[src/rtl/adma_pkg.sv]
// adma_pkg: shared burst encodings, 4KB constant and burst-generator FSM states
package adma_pkg;
  localparam logic [1:0] BURST_FIXED = 2'b00;
  localparam logic [1:0] BURST_INCR = 2'b01;
  localparam int AXI_4KB = 4096;
  typedef enum logic [1:0] {IDLE, CALC, ISSUE, DONE} adma_state_e;
endpackage

[src/rtl/adma_dm_burst_calc.sv]
// adma_dm_burst_calc: beats of the next burst = min(remaining, 2^ATX_LEN_W, FIXED/4KB limit)
module adma_dm_burst_calc
  import adma_pkg::*;
#(
  parameter int ATX_LEN_W = 8,
  parameter int BYTE_AMT = 32,
  parameter int REM_W = 16,
  parameter bit NO_4K = 1'b0
) (
  input  logic [REM_W-1:0]   remaining,
  input  logic [11:0]        addr_lo,
  input  logic [1:0]         burst,
  output logic [ATX_LEN_W:0] n
);
  localparam int MAX = 1 << ATX_LEN_W;
  localparam int SH = $clog2(BYTE_AMT);
  localparam int NW = ATX_LEN_W + 1;
  logic [31:0] rem_w, lim, cap;
  always_comb begin
    rem_w = 32'(remaining);
    lim = (burst == BURST_FIXED) ? 32'd16 : NO_4K ? 32'(MAX) : (32'(AXI_4KB) - 32'(addr_lo)) >> SH;
    cap = (lim < 32'(MAX)) ? lim : 32'(MAX);
    n = NW'((rem_w < cap) ? rem_w : cap);
  end
endmodule

[src/rtl/adma_dm_wr_atx_gen.sv]
// adma_dm_wr_atx_gen: splits write descriptors into legal AXI bursts for the write host
module adma_dm_wr_atx_gen
  import adma_pkg::*;
#(
  parameter int DMA_CHN_NUM = 4,
  parameter DST_IF_TYPE = "AXI4",
  parameter int DST_ADDR_W = 32,
  parameter int MST_ID_W = 5,
  parameter int ATX_LEN_W = 8,
  parameter int ATX_DST_DATA_W = 256,
  parameter int DESC_BEAT_W = 16,
  parameter int DMA_CHN_NUM_W = (DMA_CHN_NUM > 1) ? $clog2(DMA_CHN_NUM) : 1
) (
  input  logic                     clk,
  input  logic                     rst,
  input  logic [DMA_CHN_NUM_W-1:0] desc_chn_id,
  input  logic [DST_ADDR_W-1:0]    desc_addr,
  input  logic [DESC_BEAT_W-1:0]   desc_beats,
  input  logic [1:0]               desc_burst,
  input  logic                     desc_vld,
  output logic                     desc_rdy,
  input  logic [MST_ID_W-1:0]      atx_id [0:DMA_CHN_NUM-1],
  output logic [DMA_CHN_NUM_W-1:0] atx_chn_id,
  output logic [MST_ID_W-1:0]      atx_awid,
  output logic [DST_ADDR_W-1:0]    atx_awaddr,
  output logic [ATX_LEN_W-1:0]     atx_awlen,
  output logic [1:0]               atx_awburst,
  output logic                     atx_vld,
  input  logic                     atx_rdy,
  output logic                     desc_done,
  output logic [DMA_CHN_NUM_W-1:0] desc_done_chn_id,
  output logic                     busy
);
  localparam int BYTE_AMT = ATX_DST_DATA_W / 8;
  localparam int SH = $clog2(BYTE_AMT);
  localparam bit NO_4K = (DST_IF_TYPE == "AXIS");
  localparam logic [ATX_LEN_W:0] ONE = 1;
  adma_state_e state_q, state_d;
  logic [DMA_CHN_NUM_W-1:0] chn_q, chn_d, done_chn_q, done_chn_d;
  logic [DST_ADDR_W-1:0] addr_q, addr_d, awaddr_q, awaddr_d;
  logic [DESC_BEAT_W-1:0] rem_q, rem_d;
  logic [1:0] burst_q, burst_d;
  logic [MST_ID_W-1:0] awid_q, awid_d;
  logic [ATX_LEN_W-1:0] awlen_q, awlen_d;
  logic rdy_q, rdy_d, vld_q, vld_d, done_q, done_d, busy_q, busy_d;
  logic [ATX_LEN_W:0] n_calc, n_iss;

  adma_dm_burst_calc #(
    .ATX_LEN_W(ATX_LEN_W),
    .BYTE_AMT (BYTE_AMT),
    .REM_W    (DESC_BEAT_W),
    .NO_4K    (NO_4K)
  ) u_calc (
    .remaining(rem_q),
    .addr_lo  (addr_q[11:0]),
    .burst    (burst_q),
    .n        (n_calc)
  );

  assign n_iss = {1'b0, awlen_q} + ONE;

  always_comb begin
    state_d = state_q;
    chn_d = chn_q;
    addr_d = addr_q;
    rem_d = rem_q;
    burst_d = burst_q;
    awid_d = awid_q;
    awaddr_d = awaddr_q;
    awlen_d = awlen_q;
    case (state_q)
      IDLE: if (desc_vld) begin
        chn_d = desc_chn_id;
        addr_d = desc_addr & ~DST_ADDR_W'(BYTE_AMT - 1);
        rem_d = desc_beats;
        burst_d = desc_burst;
        awid_d = atx_id[desc_chn_id];
        state_d = (desc_beats == '0) ? DONE : CALC;
      end
      CALC: begin
        awaddr_d = addr_q;
        awlen_d = ATX_LEN_W'(n_calc - ONE);
        state_d = ISSUE;
      end
      ISSUE: if (atx_rdy) begin
        rem_d = rem_q - DESC_BEAT_W'(n_iss);
        addr_d = (burst_q == BURST_INCR) ? addr_q + (DST_ADDR_W'(n_iss) << SH) : addr_q;
        state_d = (rem_d == '0) ? DONE : CALC;
      end
      default: state_d = IDLE;
    endcase
    rdy_d = state_d == IDLE;
    vld_d = state_d == ISSUE;
    done_d = state_d == DONE;
    busy_d = (state_d == CALC) || (state_d == ISSUE);
    done_chn_d = (state_d == DONE) ? chn_d : done_chn_q;
  end

  always_ff @(posedge clk) begin
    if (rst) begin
      state_q <= IDLE;
      chn_q <= '0;
      addr_q <= '0;
      rem_q <= '0;
      burst_q <= '0;
      awid_q <= '0;
      awaddr_q <= '0;
      awlen_q <= '0;
      rdy_q <= 1'b1;
      vld_q <= 1'b0;
      done_q <= 1'b0;
      busy_q <= 1'b0;
      done_chn_q <= '0;
    end else begin
      state_q <= state_d;
      chn_q <= chn_d;
      addr_q <= addr_d;
      rem_q <= rem_d;
      burst_q <= burst_d;
      awid_q <= awid_d;
      awaddr_q <= awaddr_d;
      awlen_q <= awlen_d;
      rdy_q <= rdy_d;
      vld_q <= vld_d;
      done_q <= done_d;
      busy_q <= busy_d;
      done_chn_q <= done_chn_d;
    end
  end

  assign desc_rdy = rdy_q;
  assign atx_chn_id = chn_q;
  assign atx_awid = awid_q;
  assign atx_awaddr = awaddr_q;
  assign atx_awlen = awlen_q;
  assign atx_awburst = burst_q;
  assign atx_vld = vld_q;
  assign desc_done = done_q;
  assign desc_done_chn_id = done_chn_q;
  assign busy = busy_q;
endmodule

[config.mk]
export PLATFORM = ihp-sg13g2
export DESIGN_NAME = adma_dm_wr_atx_gen
export DESIGN_NICKNAME = d
export VERILOG_FILES = /design/src/rtl/adma_pkg.sv /design/src/rtl/adma_dm_burst_calc.sv /design/src/rtl/adma_dm_wr_atx_gen.sv
export SDC_FILE = /design/constraint.sdc
export NUM_CORES = 1
export LEC_CHECK = 0
export BUFFER_PORTS_ARGS = -buffer_cell sg13g2_buf_2
export CAP_MARGIN = 20
export CORE_MARGIN = 35
export CORE_UTILIZATION = 24
export DETAILED_ROUTE_END_ITERATION = 12
export GPL_ROUTABILITY_DRIVEN = 0
export SKIP_LAST_GASP = 1
export SLEW_MARGIN = 20
export SYNTH_ARGS = -nofsm -noshare
export SYNTH_HDL_FRONTEND = slang
export SYNTH_HIERARCHICAL = 1
export SYNTH_SLANG_ARGS = --single-unit
[constraint.sdc]
create_clock -name clk -period 3.2 [get_ports clk]
set_input_delay 0.64 -clock clk [delete_from_list [all_inputs] [get_ports clk]]
set_output_delay 0.64 -clock clk [all_outputs]
set_load 0.01 [all_outputs]
==> summary.md, run 1 <==
| Metric | Value |
|---|---|
| Outcome | `finished with violations` |
| Failing checks | `max-fanout violations` |
| P_int | `2730 uW` |
| Antenna Violating Nets Remaining | `0` |
| MaxCap Viol Count | `0` |
| Logic gate share of total power | `18.6%` |
| I/O pin count | `131` |
| Critical path startpoint category | `register` |
| Die Area | `88400 sq um` |
| Reg power frac | `49.7%` |
| Drt drc | `0` |
| # rows | `59` |
| Aggregate global-route resource usage | `4.93%` |
| Worst EP required | `3.36 ns` |
| Clk sink count | `95` |
| TritonCTS Buffers | `17` |
| Ys Warns | `4` |
| Synth Instances | `898` |
| Post-synthesis cell area | `12400 sq um` |
| Via count | `6986` |
| Initial antenna violation count | `0` |
| NetSw | `832 uW` |
| Setup WS pre-CTS | `0.425 ns` |
| CP max stage cell | `a221oi_1` |
| Clock Tree Root | `buf_8` |
| Final hold vios | `0` |
| # Post-CTS Setup Buffers | `0` |
| H-tree depth | `4` |
| Power per cell area | `238 nW/um^2` |
| Wirelength per Cell | `29.2 um` |
| Die Y | `297 um` |
| Maximum vdd drop | `3.45 mV` |
| Hold Crit Class | `register to register` |
| Largest net degree at the start of global routing | `17` |
| Max-fanout violation count | `1` |
| First-pass GRT wire length | `50300 um` |
| Area growth, synth to finish | `20.4%` |
| Clk pwr share | `31.7%` |
| Syn Area/Cell | `13.8 sq um` |
| Clk buf depth | `2` |
| Tcrit/Tclk final | `88.8%` |
| Avg Vias per Cell | `6.07` |
| Cell family with most CP delay | `simple AND/OR/NAND/NOR gates` |
| Initial Util | `24.5%` |
| # setup viols final | `0` |
| Share of cells above drive strength 1 | `13.3%` |
| Util after Layout | `29.5%` |
| RSZ-0062 raised after global routing | `false` |
| Antenna diode count | `0` |
| Post-CTS Hold Fix Bufs | `0` |
| Final period demand of the worst path | `2.84 ns` |
| Cells along the critical path | `buf_1, nor4_2, nand3_1, mux2_1, a221oi_1, nor4_1, a221oi_1, mux2_1, nor3_1, nor2b_1, nor2b_1, nor2b_1, nand2b_1, xnor2_1, nor2_1, nor3_1` |
| Worst slew pin tran | `0.373 ns` |
| Iteration-0 DRC Markers | `371` |
| Pleak | `2.28 uW` |
| Skew-Pair Late Insertion Delay | `0.31 ns` |
| Crit path DAT | `3.00 ns` |
| Setup slack after layout | `0.360 ns` |
| CORE AREA | `50600 sq um` |
| Crit-path most repeated cell | `nor2b_1` |
| Nets@finish | `1227` |
| 1st-pass router iterations | `4` |
| GR Overflow Total | `0` |
| Fmax | `352 MHz` |
| Crit path capture type | `register` |
| Crit path largest cell delay | `0.26 ns` |
| # resized after CTS | `0` |
| Port Buffers | `120` |
| N_taps | `0` |
| Clk_skew | `0.0148 ns` |
| Routed wire length | `33600 um` |
| Hpwl dp | `27900 um` |
| Fin. max-slew vios | `0` |
| CP Buf/Inv Count | `1` |
| CTS tree | `done` |
| CP max FO | `8` |
| Worst Setup Path Type | `register to register` |
| Clk slew on worst S/H paths | `0.03 ns` |
| Post-route setup TNS | `0 ns` |
| Worst rel slew slack | `85.1%` |
| Vias in the first global route | `7081` |
| Die W | `297 um` |
| Sw frac | `23.4%` |
## flip-flops by register name (all words and copies together) (netlist names)
signal,flops
atx_awburst,2
desc_done_chn_id,2
atx_awid,5
atx_chn_id,2
atx_vld,1
addr_q,27
atx_awaddr,27
rem_q,16
busy,1
desc_done,1
atx_awlen,8
state_q,2
desc_rdy,1
## metrics by stage
step | cell area (sq um) | power, uW | instances | hold WS (ns)
finish | 14900 | 3560 | 1150 | 0.295
global route | 14900 | 3710 | 1150 | 0.314
CTS | 14900 | 3580 | 1150 | 0.301
detailed placement | 14200 | 2440 | 1132 | 0.290
global placement | 14200 | 2430 | 1132 | 0.287
floorplan | 13200 | 2250 | 1012 | 0.272
## cells in the final DEF, fill, tap and decap left out, drive strengths merged, types with 27 or more instances in the layout
master	n
a21oi	93
buf	215
dfrbpq	95
inv	42
nand2	130
nor2	77
nor3	33
o21ai	85
tiehi	95
xnor2	27
## power by group through the flow
| stage | logic, uW | clock network, uW | registers [uW] |
|---|---|---|---|
| floorplan | 488 | 0 | 1770 |
| global placement | 645 | 0 | 1780 |
| detailed placement | 657 | 0 | 1790 |
| CTS | 661 | 1150 | 1770 |
| global route | 737 | 1200 | 1780 |
| finish | 663 | 1130 | 1770 |
## metal layers
metal | up-vias | routed length (um) | global-route usage [%]
Metal1 | 3581 | - | -
Metal3 | 211 | 15400 | 8.24
Metal2 | 3194 | 17000 | 11.5
Metal4 | 0 | 1210 | 0.265
Metal5 | - | 0 | 0
## worst paths after layout
kind | from | endpoint | slack, ns | depth (start not counted)
max | addr_q[6] | atx_awlen[7] | 0.36 | 16
min | atx_awaddr[10] | atx_awaddr[10] | 0.29 | 2
max reg2reg | addr_q[6] | atx_awlen[7] | 0.36 | 16
min reg2reg | atx_awaddr[10] | atx_awaddr[10] | 0.29 | 2
## worst min-delay path, cell delays in order (launching register included)
cell	delay, ns
dfrbpq_1	0.17
nand2_1	0.03
a21oi_1	0.05
## cell type report
cell class / count / area, sq um
repair buffers: 198 / 1650
clock inverters: 1 / 5.44
flip-flops and latches: 95 / 4650
fillers: 3478 / 35700
inverters: 41 / 223
tie cells: 116 / 842
clock buffers: 17 / 749
multi-input cells: 682 / 6800
Note: power is estimated with default switching activity, not from simulation.
==> run 2, diff against run 1 <==
Settings changed: CORE_MARGIN 35 to 25, CORE_UTILIZATION 24 to 55, PLACE_DENSITY set to 0.79.
==> run 2 against run 1 <==
Against the previous run: the flow still finishes with violations (max-fanout violations); count of clock-buffer cells in the layout unchanged; worst setup slack better by 0.12 ns; via count down 0.40%; non-clock buffer count up 3; sequential power about the same; fmax up 4.5%; combinational power down 3%; wire length down 16%; worst hold slack better by 0.0015 ns; critical path depth up 1; die area down 55%; critical path type unchanged; critical endpoint unchanged; highest routed layer is now Metal5.
==> summary.md, run 2 (synthesized netlist as in run 1, its figures left out) <==
| Metric | Value |
|---|---|
| Outcome | `finished with violations` |
| Failing checks | `max-fanout violations` |
| GR Overflow Total | `0 (unchanged)` |
| Crit path capture type | `register` |
| Multi-input gate area | `6800 sq um (unchanged)` |
| Power per cell area | `235 nW/um^2 (-1.3%)` |
| FILL cells | `1156 (-67%)` |
| Tcrit/Tclk final | `84.9% (-3.8 points)` |
| Final hold vios | `0 (unchanged)` |
| Via count | `6958 (-0.40%)` |
| First-pass GRT wire length | `44100 um (-12%)` |
| Clk slew on worst S/H paths | `0.03 ns (about the same)` |
| Initial antenna violation count | `0 (unchanged)` |
| # resized after CTS | `0 (unchanged)` |
| Clk sink count | `95 (unchanged)` |
| N_taps | `0 (unchanged)` |
| Fin. max-slew vios | `0 (unchanged)` |
| Largest net degree at the start of global routing | `17 (unchanged)` |
| Clock Tree Root | `buf_8` |
| MaxCap Viol Count | `0 (unchanged)` |
| Worst EP required | `3.36 ns (about the same)` |
| I/O pin count | `131 (unchanged)` |
| CP max FO | `7 (-1)` |
| Port Buffers | `120 (unchanged)` |
| Worst Setup Path Type | `register to register` |
| Nets@finish | `1230 (+0.24%)` |
| Initial Util | `56.4% (+32 points)` |
| Post-route setup TNS | `0 ns (unchanged)` |
| H-tree depth | `4 (unchanged)` |
| Most common cell after layout, fill and taps aside | `nand2_1` |
| Post-CTS Hold Fix Bufs | `0 (unchanged)` |
| Fmax | `368 MHz (+4.5%)` |
| Aggregate global-route resource usage | `9.63% (+4.7 points)` |
| Avg Vias per Cell | `6.03 (-0.66%)` |
| Register Area | `4650 sq um (unchanged)` |
| Clk buf depth | `2 (unchanged)` |
| Crit path DAT | `2.88 ns (-0.12 ns)` |
| Skew-Pair Late Insertion Delay | `0.31 ns (about the same)` |
| Util after Layout | `68.0% (+38 points)` |
| Iteration-0 DRC Markers | `467 (+26%)` |
| TritonCTS Buffers | `17 (unchanged)` |
| Hold Crit Class | `register to register` |
| Worst slew pin tran | `0.338 ns (-0.0351 ns)` |
| Area growth, synth to finish | `20.6%` |
| 1st-pass router iterations | `5 (+1)` |
| Die W | `200 um (-33%)` |
| Die Y | `200 um (-33%)` |
| Hpwl dp | `23200 um (-17%)` |
| Routed wire length | `28400 um (-16%)` |
| Min Hold Slack | `0.296 ns (+0.00150 ns)` |
| Share of cells above drive strength 1 | `13.4% (+0.052 points)` |
| # setup viols final | `0 (unchanged)` |
| Final period demand of the worst path | `2.72 ns (-0.123 ns)` |
| Wirelength per Cell | `24.6 um (-16%)` |
| Max-fanout violation count | `1 (unchanged)` |
| Die Area | `40100 sq um (-55%)` |
| Clk_skew | `0.0172 ns (+0.00233 ns)` |
| Antenna Violating Nets Remaining | `0 (unchanged)` |
| CORE AREA | `22000 sq um (-57%)` |
| # rows | `39 (-34%)` |
| Drt drc | `0 (unchanged)` |
| Most frequent cells in the layout | `nand2_1, buf_2, dfrbpq_1, tiehi, a21oi_1` |
| Pleak | `0.510 uW (-78%)` |
| Critical path startpoint category | `register` |
| # Post-CTS Setup Buffers | `0 (unchanged)` |
| CTS tree | `done` |
| RSZ-0062 raised after global routing | `false` |
| Antenna diode count | `0 (unchanged)` |
| Vias in the first global route | `6684 (-5.6%)` |
| Worst rel slew slack | `86.5% (+1.4 points)` |
| Maximum vdd drop | `8.30 mV (+140%)` |
==> run 2: cell types whose count changed in the layout (fill, tap and decap cells not counted), sizes merged <==
cell  delta
buf      +3
==> run 2: worst paths after layout <==
| path | from | to | slack [ns] | cells after the start |
|---|---|---|---|---|
| max | addr_q[5] | atx_awlen[7] | 0.48 | 17 |
| min | atx_awaddr[18] | atx_awaddr[18] | 0.30 | 2 |
| max reg2reg | addr_q[5] | atx_awlen[7] | 0.48 | 17 |
| min reg2reg | atx_awaddr[18] | atx_awaddr[18] | 0.30 | 2 |
==> run 2: per-layer routing <==
layer   up-vias  routed length, um  track usage (%)
Metal1     3587                  -                -
Metal4        9               1420            0.146
Metal5        -                 64                0
Metal3      253              13300             16.2
Metal2     3109              13600             22.8
==> run 2: power breakdown <==
part | switching [uW] | internal [uW]
Sequential | 60.7 | 1710
Combinational | 376 | 271
Clock | 356 | 749
Total | 792 | 2730
==> run 2: cell type report <==
class	instances	share of cell area, %
clock inverter	1	0.0364
timing repair buffer	201	11.2
sequential	95	31.1
multi-input combinational	682	45.5
inverter	41	1.49
clock buffer	17	5.01
tie	116	5.63
==> run 2: through the flow <==
stage / power [uW] / std cells / cell area, sq um / worst slack [ns]
2_1_floorplan: 2250 / 1012 / 13200 / 0.808
3_3_place_gp: 2410 / 1135 / 14200 / 0.576
4_1_cts: 3540 / 1153 / 15000 / 0.517
3_5_place_dp: 2420 / 1135 / 14200 / 0.549
6_report: 3520 / 1153 / 15000 / 0.483
5_1_grt: 3670 / 1153 / 15000 / 0.140
==> run 2: critical path: stages, from the launching register on <==
cell	delay (ns)
dfrbpq_1	0.23
buf_1	0.15
nor4_2	0.23
nand3_1	0.21
mux2_1	0.17
a221oi_1	0.10
nor4_1	0.07
a221oi_1	0.11
buf_1	0.17
mux2_1	0.21
nor3_1	0.17
nor2b_1	0.17
nor2b_1	0.16
nor2b_1	0.16
nand2b_1	0.09
xnor2_1	0.08
nor2_1	0.04
nor3_1	0.07
